$ cat src/rtl/lockout_ctrl.sv
`default_nettype none
// ============================================================================
//  Module      : lockout_ctrl
//  Description : Downstream stage of the combination-lock checker. Consumes
//                grant/deny result pulses, drives the door relay, counts
//                consecutive failed attempts and enforces a timed lockout
//                after MAX_FAILS of them. Gates the user's enter button so
//                the checker cannot be re-armed while open or locked out.
//  Revision    : 1.0  initial release
// ----------------------------------------------------------------------------
//  Ports
//    clk          in   1  clock, rising edge
//    rst          in   1  asynchronous, active-high reset
//    grant_in     in   1  1-cycle pulse from checker: correct code
//    deny_in      in   1  1-cycle pulse from checker: wrong code
//    enter_req    in   1  enter button (already synchronised)
//    enter_gated  out  1  enter forwarded to checker, only while READY
//    unlock       out  1  door relay drive, registered
//    lock         out  1  lockout indicator, registered
//    fail_cnt     out  4  consecutive-fail count, registered
//  Optional (macro ALARM_EN):
//    alarm        out  1  1-cycle registered pulse on each lockout entry
//    lock_events  out  8  lockouts since reset, saturating at 255
// ============================================================================
module lockout_ctrl #(
  parameter int MAX_FAILS      = 3,
  parameter int UNLOCK_CYCLES  = 50,
  parameter int LOCKOUT_CYCLES = 1000,
  parameter int TMR_W          = 16
) (
  input  logic       clk,
  input  logic       rst,
  input  logic       grant_in,
  input  logic       deny_in,
  input  logic       enter_req,
  output logic       enter_gated,
  output logic       unlock,
  output logic       lock,
  output logic [3:0] fail_cnt
`ifdef ALARM_EN
  ,
  output logic       alarm,
  output logic [7:0] lock_events
`endif
);

  typedef enum logic [1:0] {
    ST_READY  = 2'd0,
    ST_OPEN   = 2'd1,
    ST_LOCKED = 2'd2
  } state_t;

  // Timers are loaded with N-1 so that the output stays high for exactly N
  // cycles: the loading edge plus N-1 decrement edges.
  localparam logic [TMR_W-1:0] C_UNLOCK_LOAD  = TMR_W'(UNLOCK_CYCLES - 1);
  localparam logic [TMR_W-1:0] C_LOCKOUT_LOAD = TMR_W'(LOCKOUT_CYCLES - 1);
  localparam logic [3:0]       C_MAX_FAILS    = 4'(MAX_FAILS);

  state_t           r_state;
  logic [TMR_W-1:0] r_timer;
  logic [3:0]       r_fail_cnt;
  logic             r_unlock;
  logic             r_lock;
  logic [4:0]       w_fail_inc;
  logic             w_fail_limit;

  // One bit wider so the compare cannot be fooled by a 4-bit wrap.
  assign w_fail_inc   = {1'b0, r_fail_cnt} + 5'd1;
  assign w_fail_limit = (w_fail_inc == {1'b0, C_MAX_FAILS});

  always_ff @(posedge clk or posedge rst) begin
    if (rst) begin
      r_state    <= ST_READY;
      r_timer    <= '0;
      r_fail_cnt <= '0;
      r_unlock   <= 1'b0;
      r_lock     <= 1'b0;
    end else begin
      case (r_state)
        ST_READY: begin
          // A simultaneous grant and deny is treated as a deny (fail-safe).
          if (deny_in) begin
            if (w_fail_limit) begin
              r_state    <= ST_LOCKED;
              r_timer    <= C_LOCKOUT_LOAD;
              r_fail_cnt <= C_MAX_FAILS;
              r_lock     <= 1'b1;
            end else begin
              r_fail_cnt <= w_fail_inc[3:0];
            end
          end else if (grant_in) begin
            r_state    <= ST_OPEN;
            r_timer    <= C_UNLOCK_LOAD;
            r_fail_cnt <= '0;
            r_unlock   <= 1'b1;
          end
        end
        ST_OPEN: begin
          if (r_timer == '0) begin
            r_state  <= ST_READY;
            r_unlock <= 1'b0;
          end else begin
            r_timer <= r_timer - 1'b1;
          end
        end
        ST_LOCKED: begin
          if (r_timer == '0) begin
            r_state    <= ST_READY;
            r_lock     <= 1'b0;
            r_fail_cnt <= '0;
          end else begin
            r_timer <= r_timer - 1'b1;
          end
        end
        default: begin
          r_state  <= ST_READY;
          r_timer  <= '0;
          r_unlock <= 1'b0;
          r_lock   <= 1'b0;
        end
      endcase
    end
  end

  assign enter_gated = enter_req & (r_state == ST_READY);
  assign unlock      = r_unlock;
  assign lock        = r_lock;
  assign fail_cnt    = r_fail_cnt;

`ifdef ALARM_EN
  logic       r_alarm;
  logic [7:0] r_lock_events;
  logic       w_lock_entry;

  assign w_lock_entry = (r_state == ST_READY) && deny_in && w_fail_limit;

  always_ff @(posedge clk or posedge rst) begin
    if (rst) begin
      r_alarm       <= 1'b0;
      r_lock_events <= '0;
    end else begin
      r_alarm <= w_lock_entry;
      if (w_lock_entry && (r_lock_events != 8'hFF)) begin
        r_lock_events <= r_lock_events + 8'd1;
      end
    end
  end

  assign alarm       = r_alarm;
  assign lock_events = r_lock_events;
`endif

endmodule
`default_nettype wire

$ cat config.mk
export PLATFORM = asap7
export DESIGN_NAME = lockout_ctrl
export DESIGN_NICKNAME = d
export VERILOG_FILES = /design/src/rtl/lockout_ctrl.sv
export SDC_FILE = /design/constraint.sdc
export NUM_CORES = 1
export LEC_CHECK = 0
export BUFFER_PORTS_ARGS = -buffer_cell BUFx2_ASAP7_75t_R
export CORE_ASPECT_RATIO = 2
export CORE_UTILIZATION = 40
export CORNER = WC
export DETAILED_ROUTE_END_ITERATION = 16
export PLACE_DENSITY = 0.68
export SLEW_MARGIN = 20
export SYNTH_ARGS = -nofsm -noshare
export SYNTH_HDL_FRONTEND = slang
export SYNTH_SLANG_ARGS = --single-unit
$ cat constraint.sdc
# times in ps, capacitances in fF
create_clock -name clk -period 610 [get_ports clk]
set_input_delay 30.5 -clock clk [delete_from_list [all_inputs] [get_ports clk]]
set_output_delay 30.5 -clock clk [all_outputs]
set_load 1 [all_outputs]
**Yosys cells after proc, flatten, opt, wreduce, memory -nomap -nowiden**

Cells that the tools add are included.
W data, S select, Z words.

- Register bits: 24
- Bits of input ports: 5
- Output and inout port bits: 7
- Word-level logic and storage cells: 54

- Add/subtract/negate cells: 2
- Eq/ne operators: 13
- Muxes and demuxes: 22
- Reductions and logical operators: 9
- Bitwise operators: 3

Operator list:

| operator | number |
|---|---|
| $mux W16 | 4 |
| $pmux W16 S2 | 1 |
| $logic_not A16 Y1 | 1 |
| $mux W4 | 4 |
| $sub A16 B1 Y16 const B | 1 |
| $ne A2 B2 Y1 const B | 7 |
| $reduce_and A3 Y1 | 3 |
| $mux W2 | 4 |
| $pmux W4 S2 | 1 |
| $reduce_and A4 Y1 | 2 |
| $ne A3 B3 Y1 const B | 2 |
| $pmux W1 S3 | 2 |
| $add A4 B1 Y5 const B | 1 |
| $eq A5 B2 Y1 const B | 1 |
| $mux W1 | 5 |
| $pmux W2 S2 | 1 |
| $eq A2 B1 Y1 const B | 1 |
| $eq A2 B2 Y1 const B | 1 |
| $logic_not A2 Y1 | 1 |
| $ne A2 B1 Y1 const B | 1 |
| $not A1 Y1 | 2 |
| $reduce_bool A2 Y1 | 1 |
| $reduce_or A2 Y1 | 1 |
| $and A1 B1 Y1 | 1 |

**Longest topological paths before layout**

Gate-level depths: netlist of the first run.

- Depth in word-level cells: 5
- Mapped depth: 7
- Depth with buffers taken out: 5

**Worst setup path after synthesis of the first run**

Ideal clock, no wire load.

- Kind: reg-to-reg
- From: reg r_timer[2]
- To: reg r_timer[9]
- Arrival time: 392.7 ps
- Setup time: 34.0 ps
- Slack: 183.2 ps
- Path buffers: 1
- Stages on the path, launching flop included: 6
- Required time: 576.0 ps
- Clock period less this slack: 426.8 ps
- Cells stage by stage: DFFASRHQNx1 -> AND5x2 -> AND5x2 -> AO22x1 -> BUFx6f -> OA21x2

- Longest elaborated chain between the ends: 3
- Elaborated cells between the ends (all ways): 6
- Classes of those cells: add/sub: 1; eq/ne: 1; mux: 2; reduce/logical: 2

RTL lines:

| element | RTL line | text |
|---|---|---|
| start: declaration | 60 | `logic [TMR_W-1:0] r_timer;` |
| start signal: assignment | 103 | `r_timer <= r_timer - 1'b1;` |
| start signal: assignment | 112 | `r_timer <= r_timer - 1'b1;` |
| $sub A16 B1 Y16 or $logic_not A16 Y1 (tied branches) | -- |  |
| $mux W16 or $ne A2 B2 Y1 (tied branches) | -- |  |
| $pmux W16 S2 or $reduce_and A3 Y1 (tied branches) | -- |  |

Several ways; a longest one is shown, not always the timed one. The select of a mux whose other input is x is not followed.
A chain may end at the register's enable or synchronous reset.

**Worst setup path after layout of the first run**

- From: reg r_timer[1]
- To: reg r_timer[2]

The elaborated chain is that of the path after synthesis.

==> metrics.yaml, run 1 <==
place:
  place.gp.congestion: 0.523
  dp_hpwl_um: 331
  dp_cells: 276
  io_buffers: 11
sta:
  rsz0062_at_grt: "no"
  tightestPinTransition_ps: 188
  tns_ps: 0
  clock.fmax_mhz: 2050
  hold_viol: 0
  worst_hold_slack_ps: 8.67
  report.final.slew_viol_count: 0
  finalCriticalPeriod_ps: 487
  fin_crit_sh: 0.798
  slew_headroom: 0.412
  setup_viol: 0
  clock_skew_ps: 4.94
clock_tree:
  cts_tree: "built"
  cts.sinks: 24
  cts_resized: 0
  cts_hold_buf: 1
  cts_made_buffers: 3
  clockRootBuffer: "BUFx4"
  clockBufferDepth: 2
  clk_pin_slew_ps: 39
  insertion_delay_ps: 77
  cts_max_level: 1
  cts_setup_buffers: 0
setup_path:
  crit_fanout: 10
  rr_startpoint: "r_timer[1]$_DFFE_PP0P_"
  cp.arrival_ps: 561
  worstRegToRegCells: 5
  r2r_end: "r_timer[2]$_DFFE_PP0P_"
  end_kind: "flop"
  cpPeakStageDelay_ps: 133
  cp-start-kind: "flop"
  worstSetupPathType: "reg -> reg"
  cpMostUsedCell: "AND5x2"
  critPathRequiredTime_ps: 684
  rrSetupSlack_ps: 123
  critical_path.cell_chain: "AND5x2 > AND5x2 > AO22x1 > BUFx2 > AOI22x1"
  cp_slowest_cell: "DFFASRHQNx1"
routing:
  avgRoutedWirePerCell_um: 1.58
  drcViolationCount: 0
  ant_nets: 0
  dr_total_vias: 1713
  routed_wl_um: 443
  drt-pass1-iter-count: 2
  drt-vias-per-instance: 6.10
  first_iter_violations: 51
job:
  cap_violations: 0
logic_synthesis:
  synthXorXnorAreaFrac: 0.0269
  syn-cell-area_um2: 23.9
  ys_types: 33
  synth_comb_area_leader: "compound AO/OA/AOI/OAI gates"
  synth_warnings: 1
  syn_inst: 171
  synthArstFlopShare: 1.00
  synth_simple_gate_area_share: 0.236
  synth_fa_ha_area_frac: 0.0110
  ys.flop_type: "DFFASRHQNx1"
  synth-seq-cells: 24
  synth_compound_area_frac: 0.266
  yosysSeqAreaShare: 0.381
  synth_area_per_cell_um2: 0.140
power:
  power.leakage_nw: 233
  total_power_uw: 236
  p_per_area_nw_per_um2: 8540
  ir_drop_mv: 4.00
grt:
  grt_max_degree: 25
  grt_pass1_vias: 1512
  grt_pass1_wl_um: 718
  grtUsageTotal: 0.0564
  grt_remaining_overflow: 0
floorplanning:
  initial_core_util: 0.409
  die_w_um: 7.46
  fp-row-count: 40
  ios: 12
  core_um2: 58.3
  dieArea_um2: 96.4
  fp.dieH_um: 12.9
final_layout:
  final_cell_mix: "DFFASRHQNx1, TIEHIx1, AO21x1"
  drive_gt1_frac: 0.214
  nNetsFinal: 207
  n_antenna_cell: 0
  areaGrowthSynthToFinish_pct: 15.8
  final_cells: 281
  final_util: 0.474
outcome:
  outcome: "finished, final reports clean"
min_path:
  min_path_type: "in -> async"
-- logic make-up after synthesis --
| family | Yosys count |
|---|---|
| xor gates and xnor gates | 4 |
| DFF | 24 |
| AOI/OAI and AO/OA | 56 |
| buffers and inverters | 28 |
| adders and majority gates | 2 |
| and+or+nand+nor | 56 |
| other | 1 |
-- per-layer routing --
metal | wire length, µm | GRT usage | vias up
M1 | - | - | 646
M2 | 159 | 0.125 | 987
M3 | 246 | 0.122 | 68
M4 | 28 | 0.0101 | 12
M5 | 9 | 0.0165 | 0
M6 | 0 | 0 | 0
M7 | 0 | 0 | -
-- Yosys cell counts (2+ instances only) --
master | count | area [µm²]
OR5x1 | 2 | 0.233
BUFx2 | 6 | 0.437
OAI21x1 | 13 | 1.52
DFFASRHQNx1 | 24 | 9.10
BUFx6f | 3 | 0.437
BUFx3 | 3 | 0.262
OR3x1 | 5 | 0.437
AND4x2 | 2 | 0.233
AOI21x1 | 2 | 0.233
AOI22x1 | 5 | 0.729
AND4x1 | 6 | 0.612
AND3x1 | 8 | 0.700
AND5x2 | 2 | 0.583
INVx1 | 16 | 0.700
AO22x1 | 6 | 0.787
AND2x2 | 7 | 0.612
XNOR2x2 | 3 | 0.481
AO21x1 | 19 | 1.66
NAND2x1 | 15 | 1.31
MAJx2 | 2 | 0.262
NOR2x1 | 5 | 0.437
OA21x2 | 3 | 0.306
OAI22x1 | 2 | 0.292
AO32x1 | 3 | 0.350
-- per-stage QoR --
stage	setup WS, ps	area (µm²)
after CTS	129	27.6
after detailed placement	130	27.1
after global placement	138	27.1
final	123	27.6
after floorplan	183	24.9
after global routing	113	27.6
-- worst max-delay path by stage --
| stage | startpoint | to | cells past startpoint |
|---|---|---|---|
| global route | r_timer[1]$_DFFE_PP0P_ | r_timer[2]$_DFFE_PP0P_ | 5 |
| global placement | r_timer[1]$_DFFE_PP0P_ | r_timer[2]$_DFFE_PP0P_ | 5 |
| CTS | r_timer[1]$_DFFE_PP0P_ | r_timer[2]$_DFFE_PP0P_ | 5 |
| finish | r_timer[1]$_DFFE_PP0P_ | r_timer[2]$_DFFE_PP0P_ | 5 |
| floorplan | r_timer[2]$_DFFE_PP0P_ | r_timer[9]$_DFFE_PP0P_ | 5 |
| detailed placement | r_timer[1]$_DFFE_PP0P_ | r_timer[2]$_DFFE_PP0P_ | 5 |
-- flip-flops by register name, summed over array words and instances, names as in the netlist --
| register | flops |
|---|---|
| r_state | 2 |
| r_timer | 16 |
| fail_cnt | 4 |
| unlock | 1 |
| lock | 1 |
-- layout make-up --
| cell class | instances | area (µm²) |
|---|---|---|
| Fill cell | 319 | 30.7 |
| Timing Repair Buffer | 15 | 1.09 |
| Clock buffer | 4 | 0.481 |
| Tap cell | 80 | 2.33 |
| Tie cell | 24 | 1.05 |
| Sequential cell | 24 | 9.10 |
| Inverter | 16 | 0.700 |
| Multi-Input combinational cell | 118 | 12.9 |
-- critical path: cells and delay by family, from the launching register on --
family,cells,cell delay [ps]
simple gates,2,180
compound gates,2,102
flops,1,133
buf+inv,1,66
-- where the power goes --
group / switching (mW) / internal [mW] / leakage [nW] / total (mW)
Sequential: 0.0240 / 0.0513 / 51.9 / 0.0753
Clock: 0.0108 / 0.0113 / 8.25 / 0.0221
Combinational: 0.0731 / 0.0653 / 172 / 0.139
Power figures use the tool's default switching activity.
==> run 2: changes to the inputs <==
--- a/config.mk
+++ b/config.mk
@@ -10,7 +10,7 @@
 export CORE_UTILIZATION = 40
 export CORNER = WC
 export DETAILED_ROUTE_END_ITERATION = 16
-export PLACE_DENSITY = 0.68
+export PLACE_DENSITY = 0.7
 export SLEW_MARGIN = 20
 export SYNTH_ARGS = -nofsm -noshare
 export SYNTH_HDL_FRONTEND = slang
==> constraint.sdc (replaced) <==
# times in ps, capacitances in fF
create_clock -name clk -period 410 [get_ports clk]
set_input_delay 20.5 -clock clk [delete_from_list [all_inputs] [get_ports clk]]
set_output_delay 20.5 -clock clk [all_outputs]
set_load 1 [all_outputs]
==> run 2 against run 1 <==
Clock power grew 14%. Routed wire length grew 4.3%. Final cell count grew 8.5%. Via count grew 6.0%. Critical path depth grew 1. Final area grew 6.6%. Maximum frequency grew 23%. Non-clock buffer count grew 25. First-iteration DRC count grew 27%.
==> metrics.yaml, run 2 (same netlist as run 1, synthesis figures left out) <==
outcome:
  outcome: "finished, final reports clean"
setup_path:
  crit_fanout: 6  # -4
  cp-start-kind: "flop"
  cp_slowest_cell: "DFFASRHQNx1"
  cpPeakStageDelay_ps: 103  # -30 ps
  worstSetupPathType: "reg -> reg"
  critPathRequiredTime_ps: 485  # -199 ps
  end_kind: "flop"
  cp.arrival_ps: 471  # -90 ps
  critical_path.cell_chain: "AND5x2 > BUFx2 > AND4x2 > NAND2x1 > AO32x1 > AO21x1"
clock_tree:
  clockRootBuffer: "BUFx4"
  clockBufferDepth: 2  # unchanged
  cts_tree: "built"
  clk_pin_slew_ps: 36  # -3 ps
  cts.sinks: 24  # unchanged
  insertion_delay_ps: 76  # about the same
  cts_max_level: 1  # unchanged
  cts_made_buffers: 3  # unchanged
grt:
  grtUsagem3: 0.138  # +0.0162
  grtUsagem2: 0.126  # +0.000964
  grt_max_degree: 17  # -32%
  grt_pass1_wl_um: 772  # +7.5%
  grt_remaining_overflow: 0  # unchanged
  grtUsageTotal: 0.0612  # +0.00481
  grt_pass1_vias: 1717  # +14%
  use_m4: 0.00921  # -0.000838
  grt.busiest_layer: "M3"
place:
  place.gp.congestion: 0.541  # +3.4%
  post-place-ws_ps: 8.20  # -122 ps
  dp_cells: 298  # +8.0%
  dpl_cell_area_um2: 28.9  # +6.6%
  dp_hpwl_um: 367  # +11%
  io_buffers: 11  # unchanged
sta:
  setup_slack_ps: 13.7  # -109 ps
  tightestPinTransition_ps: 111  # -77.3 ps
  clock.fmax_mhz: 2520  # +23%
  fin_crit_sh: 0.967  # +0.168
  slew_headroom: 0.653  # +0.242
  finalCriticalPeriod_ps: 396  # -90.6 ps
  clock_skew_ps: 4.35  # -0.589 ps
  tns_ps: 0  # unchanged
  setup_viol: 0  # unchanged
  hold_viol: 0  # unchanged
  report.final.slew_viol_count: 0  # unchanged
  rsz0062_at_grt: "no"
final_layout:
  nNetsFinal: 232  # +12%
  areaGrowthSynthToFinish_pct: 23.5
  final_common_cell: "BUFx2"
  n_antenna_cell: 0  # unchanged
  final_cell_area_um2: 29.5  # +6.6%
  regMostFlops: "r_timer"
  final_util: 0.506  # +0.0315
  largest_reg_flops: 16  # unchanged
  final_cell_mix: "BUFx2, DFFASRHQNx1, TIEHIx1"
  fillCellCount: 319  # unchanged
  final_cells: 305  # +8.5%
  drive_gt1_frac: 0.302  # +0.0883
power:
  p_per_area_nw_per_um2: 12600  # +48%
  ir_drop_mv: 5.33  # +33%
  power.leakage_nw: 264  # +14%
routing:
  dr_total_vias: 1816  # +6.0%
  drcViolationCount: 0  # unchanged
  drt-vias-per-instance: 5.95  # -2.3%
  drt-pass1-iter-count: 2  # unchanged
  ant_nets: 0  # unchanged
  first_iter_violations: 65  # +27%
  avgRoutedWirePerCell_um: 1.51  # -3.9%
  routed_wl_um: 462  # +4.3%
floorplanning:
  die_w_um: 7.46  # unchanged
  dieArea_um2: 96.4  # unchanged
  initial_core_util: 0.409  # unchanged
  core_um2: 58.3  # unchanged
  fp.dieH_um: 12.9  # unchanged
  ios: 12  # unchanged
  fp-row-count: 40  # unchanged
job:
  cap_violations: 0  # unchanged
min_path:
  min_path_type: "in -> async"
## run 2: changes by cell type in the layout (fill, tap and decap cells not counted)
cell / before / now
BUFx2: 15 / 36
AO22x2: 0 / 1
BUFx8: 1 / 0
BUFx3: 0 / 2
AO22x1: 6 / 5
BUFx6f: 0 / 2
## run 2: cell type report
| cell class | count | area (µm²) | share of cell area |
|---|---|---|---|
| multi-input combinational | 118 | 12.9 | 0.438 |
| sequential | 24 | 9.10 | 0.309 |
| timing repair buffer | 40 | 3.09 | 0.105 |
| tap | 80 | 2.33 | 0.0791 |
| tie | 24 | 1.05 | 0.0356 |
| inverter | 16 | 0.700 | 0.0237 |
| clock buffer | 3 | 0.306 | 0.0104 |
## run 2: stage by stage
| stage | hold slack [ps] | total power [mW] |
|---|---|---|
| floorplan | 58.0 | 0.307 |
| global placement | 52.8 | 0.342 |
| detailed placement | 53.5 | 0.345 |
| CTS | 14.4 | 0.371 |
| global route | 14.7 | 0.387 |
| finish | 14.4 | 0.372 |
## run 2: final timing paths
kind | startpoint | end | slack [ps] | cells after the start
worst min-delay path | rst | r_timer[11]$_DFFE_PP0P_ | 14 | 4
min in group clk | deny_in | fail_cnt[2]$_DFFE_PP0P_ | 15 | 3
max in group asynchronous | rst | r_timer[2]$_DFFE_PP0P_ | 268 | 5
worst max register to register | r_timer[3]$_DFFE_PP0P_ | r_timer[3]$_DFFE_PP0P_ | 14 | 6
worst max-delay path | r_timer[3]$_DFFE_PP0P_ | r_timer[3]$_DFFE_PP0P_ | 14 | 6
worst min register to register | r_timer[15]$_DFFE_PP0P_ | r_timer[15]$_DFFE_PP0P_ | 80 | 1
## run 2: what timing repair did
item                       in CTS  in global routing
setup buffers                   0                  1
hold endpoints to repair        9                  0
setup endpoints to repair       0                  3
gates resized for setup         0                  1
hold buffers                    3                  0
## run 2: per-layer routing
metal	vias up	wire [µm]
M7	-	0
M6	0	0
M5	0	11
M4	11	28
M3	95	256
M2	1015	165
M1	695	-
## run 2: worst max-delay path: cells and delay by family, from the launching register on
kind	cells	cell delay [ps]
AO/OA/AOI/OAI	2	82
flip-flops	1	103
buffers and inverters	1	43
AND/OR/NAND/NOR	3	166
## run 2: report_power, final
part	switching [mW]	leakage, nW	internal (mW)
Combinational	0.137	207	0.118
Clock	0.0149	4.95	0.0104
Sequential	0.0154	51.9	0.0763
==> run 3: changes to the inputs <==
--- a/config.mk
+++ b/config.mk
@@ -10,6 +10,7 @@
 export CORE_UTILIZATION = 40
 export CORNER = WC
 export DETAILED_ROUTE_END_ITERATION = 16
+export MAX_ROUTING_LAYER = M5
 export PLACE_DENSITY = 0.7
 export SLEW_MARGIN = 20
 export SYNTH_ARGS = -nofsm -noshare
==> run 3 against run 2 <==
Non-clock buffer count is the same. Combinational power barely moved. Final cell count increased by 0.33%. Core utilization increased by 0.30 points.
==> metrics.yaml, run 3 (same netlist as run 1, synthesis figures left out) <==
floorplanning:
  fp.dieH_um: 12.9  # unchanged
  fp-row-count: 40  # unchanged
  ios: 12  # unchanged
  die_w_um: 7.46  # unchanged
  core_um2: 58.3  # unchanged
  dieArea_um2: 96.4  # unchanged
  initial_core_util: 0.409  # unchanged
clock_tree:
  clockRootBuffer: "BUFx4"
  clk_pin_slew_ps: 39  # +3 ps
  insertion_delay_ps: 76  # about the same
  cts_made_buffers: 3  # unchanged
  cts.sinks: 24  # unchanged
  cts_max_level: 1  # unchanged
  cts_tree: "built"
  clockBufferDepth: 2  # unchanged
sta:
  clock.fmax_mhz: 2480  # -1.6%
  fin_crit_sh: 0.983  # +0.0159
  slew_headroom: 0.653  # about the same
  tightestPinTransition_ps: 111  # -0.00844 ps
  rsz0062_at_grt: "no"
  report.final.slew_viol_count: 0  # unchanged
  setup_viol: 0  # unchanged
  clock_skew_ps: 4.58  # +0.235 ps
  finalCriticalPeriod_ps: 403  # +6.53 ps
  setup_slack_ps: 7.15  # -6.53 ps
  hold_viol: 0  # unchanged
final_layout:
  fillCellCount: 315  # -1.3%
  final_cell_mix: "BUFx2, DFFASRHQNx1, TIEHIx1"
  final_cells: 306  # +0.33%
  nNetsFinal: 232  # unchanged
  drive_gt1_frac: 0.305  # +0.00309
  n_antenna_cell: 0  # unchanged
  regMostFlops: "r_timer"
  areaGrowthSynthToFinish_pct: 24.3
  final_common_cell: "BUFx2"
  largest_reg_flops: 16  # unchanged
  final_cell_area_um2: 29.7  # +0.59%
routing:
  m4_length_um: 25  # -11%
  first_iter_violations: 30  # -54%
  drcViolationCount: 0  # unchanged
  avgRoutedWirePerCell_um: 1.52  # +0.10%
  dr_wl_m3_um: 261  # +2.0%
  dr_total_vias: 1789  # -1.5%
  drt-vias-per-instance: 5.85  # -1.8%
  wirelength_m2_um: 166  # +0.61%
  drt-pass1-iter-count: 2  # unchanged
  routed_wl_um: 464  # +0.43%
  ant_nets: 0  # unchanged
grt:
  grt_pass1_wl_um: 786  # +1.8%
  grt_max_degree: 17  # unchanged
  grt_pass1_vias: 1695  # -1.3%
  grt_remaining_overflow: 0  # unchanged
  grtUsageTotal: 0.0798  # +0.0186
setup_path:
  worstRegToRegCells: 6  # unchanged
  cp.arrival_ps: 479  # +8 ps
  critPathRequiredTime_ps: 486  # +2 ps
  startpoint: "r_timer[3]$_DFFE_PP0P_"
  rrSetupSlack_ps: 7  # -7 ps
  worstSetupPathType: "reg -> reg"
  rr_startpoint: "r_timer[3]$_DFFE_PP0P_"
  r2r_end: "r_timer[3]$_DFFE_PP0P_"
  end_kind: "flop"
  crit_fanout: 6  # unchanged
  cp-start-kind: "flop"
place:
  dpl_cell_area_um2: 28.9  # unchanged
  post-place-ws_ps: 7.69  # -0.508 ps
  dp_hpwl_um: 367  # unchanged
  dp_cells: 298  # unchanged
  io_buffers: 11  # unchanged
  place.gp.congestion: 0.563  # +4.1%
power:
  ir_drop_mv: 5.37  # +0.81%
  power.leakage_nw: 268  # +1.2%
  p_per_area_nw_per_um2: 12800  # +1.5%
  total_power_uw: 380  # +2.1%
job:
  cap_violations: 0  # unchanged
outcome:
  outcome: "finished, final reports clean"
min_path:
  min_path_type: "in -> async"
==> run 3: cell type report <==
cell class,instances,area [µm²],area share
tap,80,2.33,0.0787
sequential,24,9.10,0.307
tie,24,1.05,0.0354
multi-input combinational,118,12.9,0.435
inverter,16,0.700,0.0236
timing repair buffer,40,3.09,0.104
clock buffer,4,0.481,0.0162
==> run 3: stage by stage <==
stage	util	setup TNS, ps	hold WS, ps
6_report	0.509	0	12.9
5_1_grt	0.509	0	13.5
4_1_cts	0.507	0	14.2
3_5_place_dp	0.495	0	53.8
3_3_place_gp	0.495	0	52.8
2_1_floorplan	-	-9.12	58.0
==> run 3: repair_timing <==
action | 4_1_cts | 5_1_grt
setup buffers | 0 | 1
gates resized for setup | 0 | 1
hold buffers | 3 | 0
setup endpoints to repair | 0 | 3
hold endpoints to repair | 9 | 0
==> run 3: how the worst max path moves through the flow <==
stage                         endpoint  cells past startpoint
2_1_floorplan  r_timer[11]$_DFFE_PP0P_                      5
3_3_place_gp   r_timer[11]$_DFFE_PP0P_                      6
3_5_place_dp    r_timer[3]$_DFFE_PP0P_                      6
4_1_cts         r_timer[3]$_DFFE_PP0P_                      6
5_1_grt        fail_cnt[0]$_DFFE_PP0P_                      6
6_report        r_timer[3]$_DFFE_PP0P_                      6
==> run 3: routing by layer <==
layer / share of wire / track usage / vias up
M7: 0 / - / -
M6: 0 / - / 0
M5: 0.024 / 0.0174 / 0
M4: 0.054 / 0.00963 / 11
M3: 0.56 / 0.139 / 69
M2: 0.36 / 0.130 / 1013
M1: - / - / 696
==> run 3: worst max-delay path: stages (launching register included) <==
cell and delay (ps):
DFFASRHQNx1 104, AND5x2 70, BUFx2 44, AND4x2 70, NAND2x1 28, AO32x1 50
AO21x1 36
==> run 3: where the power goes <==
group	internal [mW]	switching (mW)	total (mW)
Sequential	0.0762	0.0149	0.0912
Combinational	0.118	0.138	0.256
Clock	0.0168	0.0160	0.0328
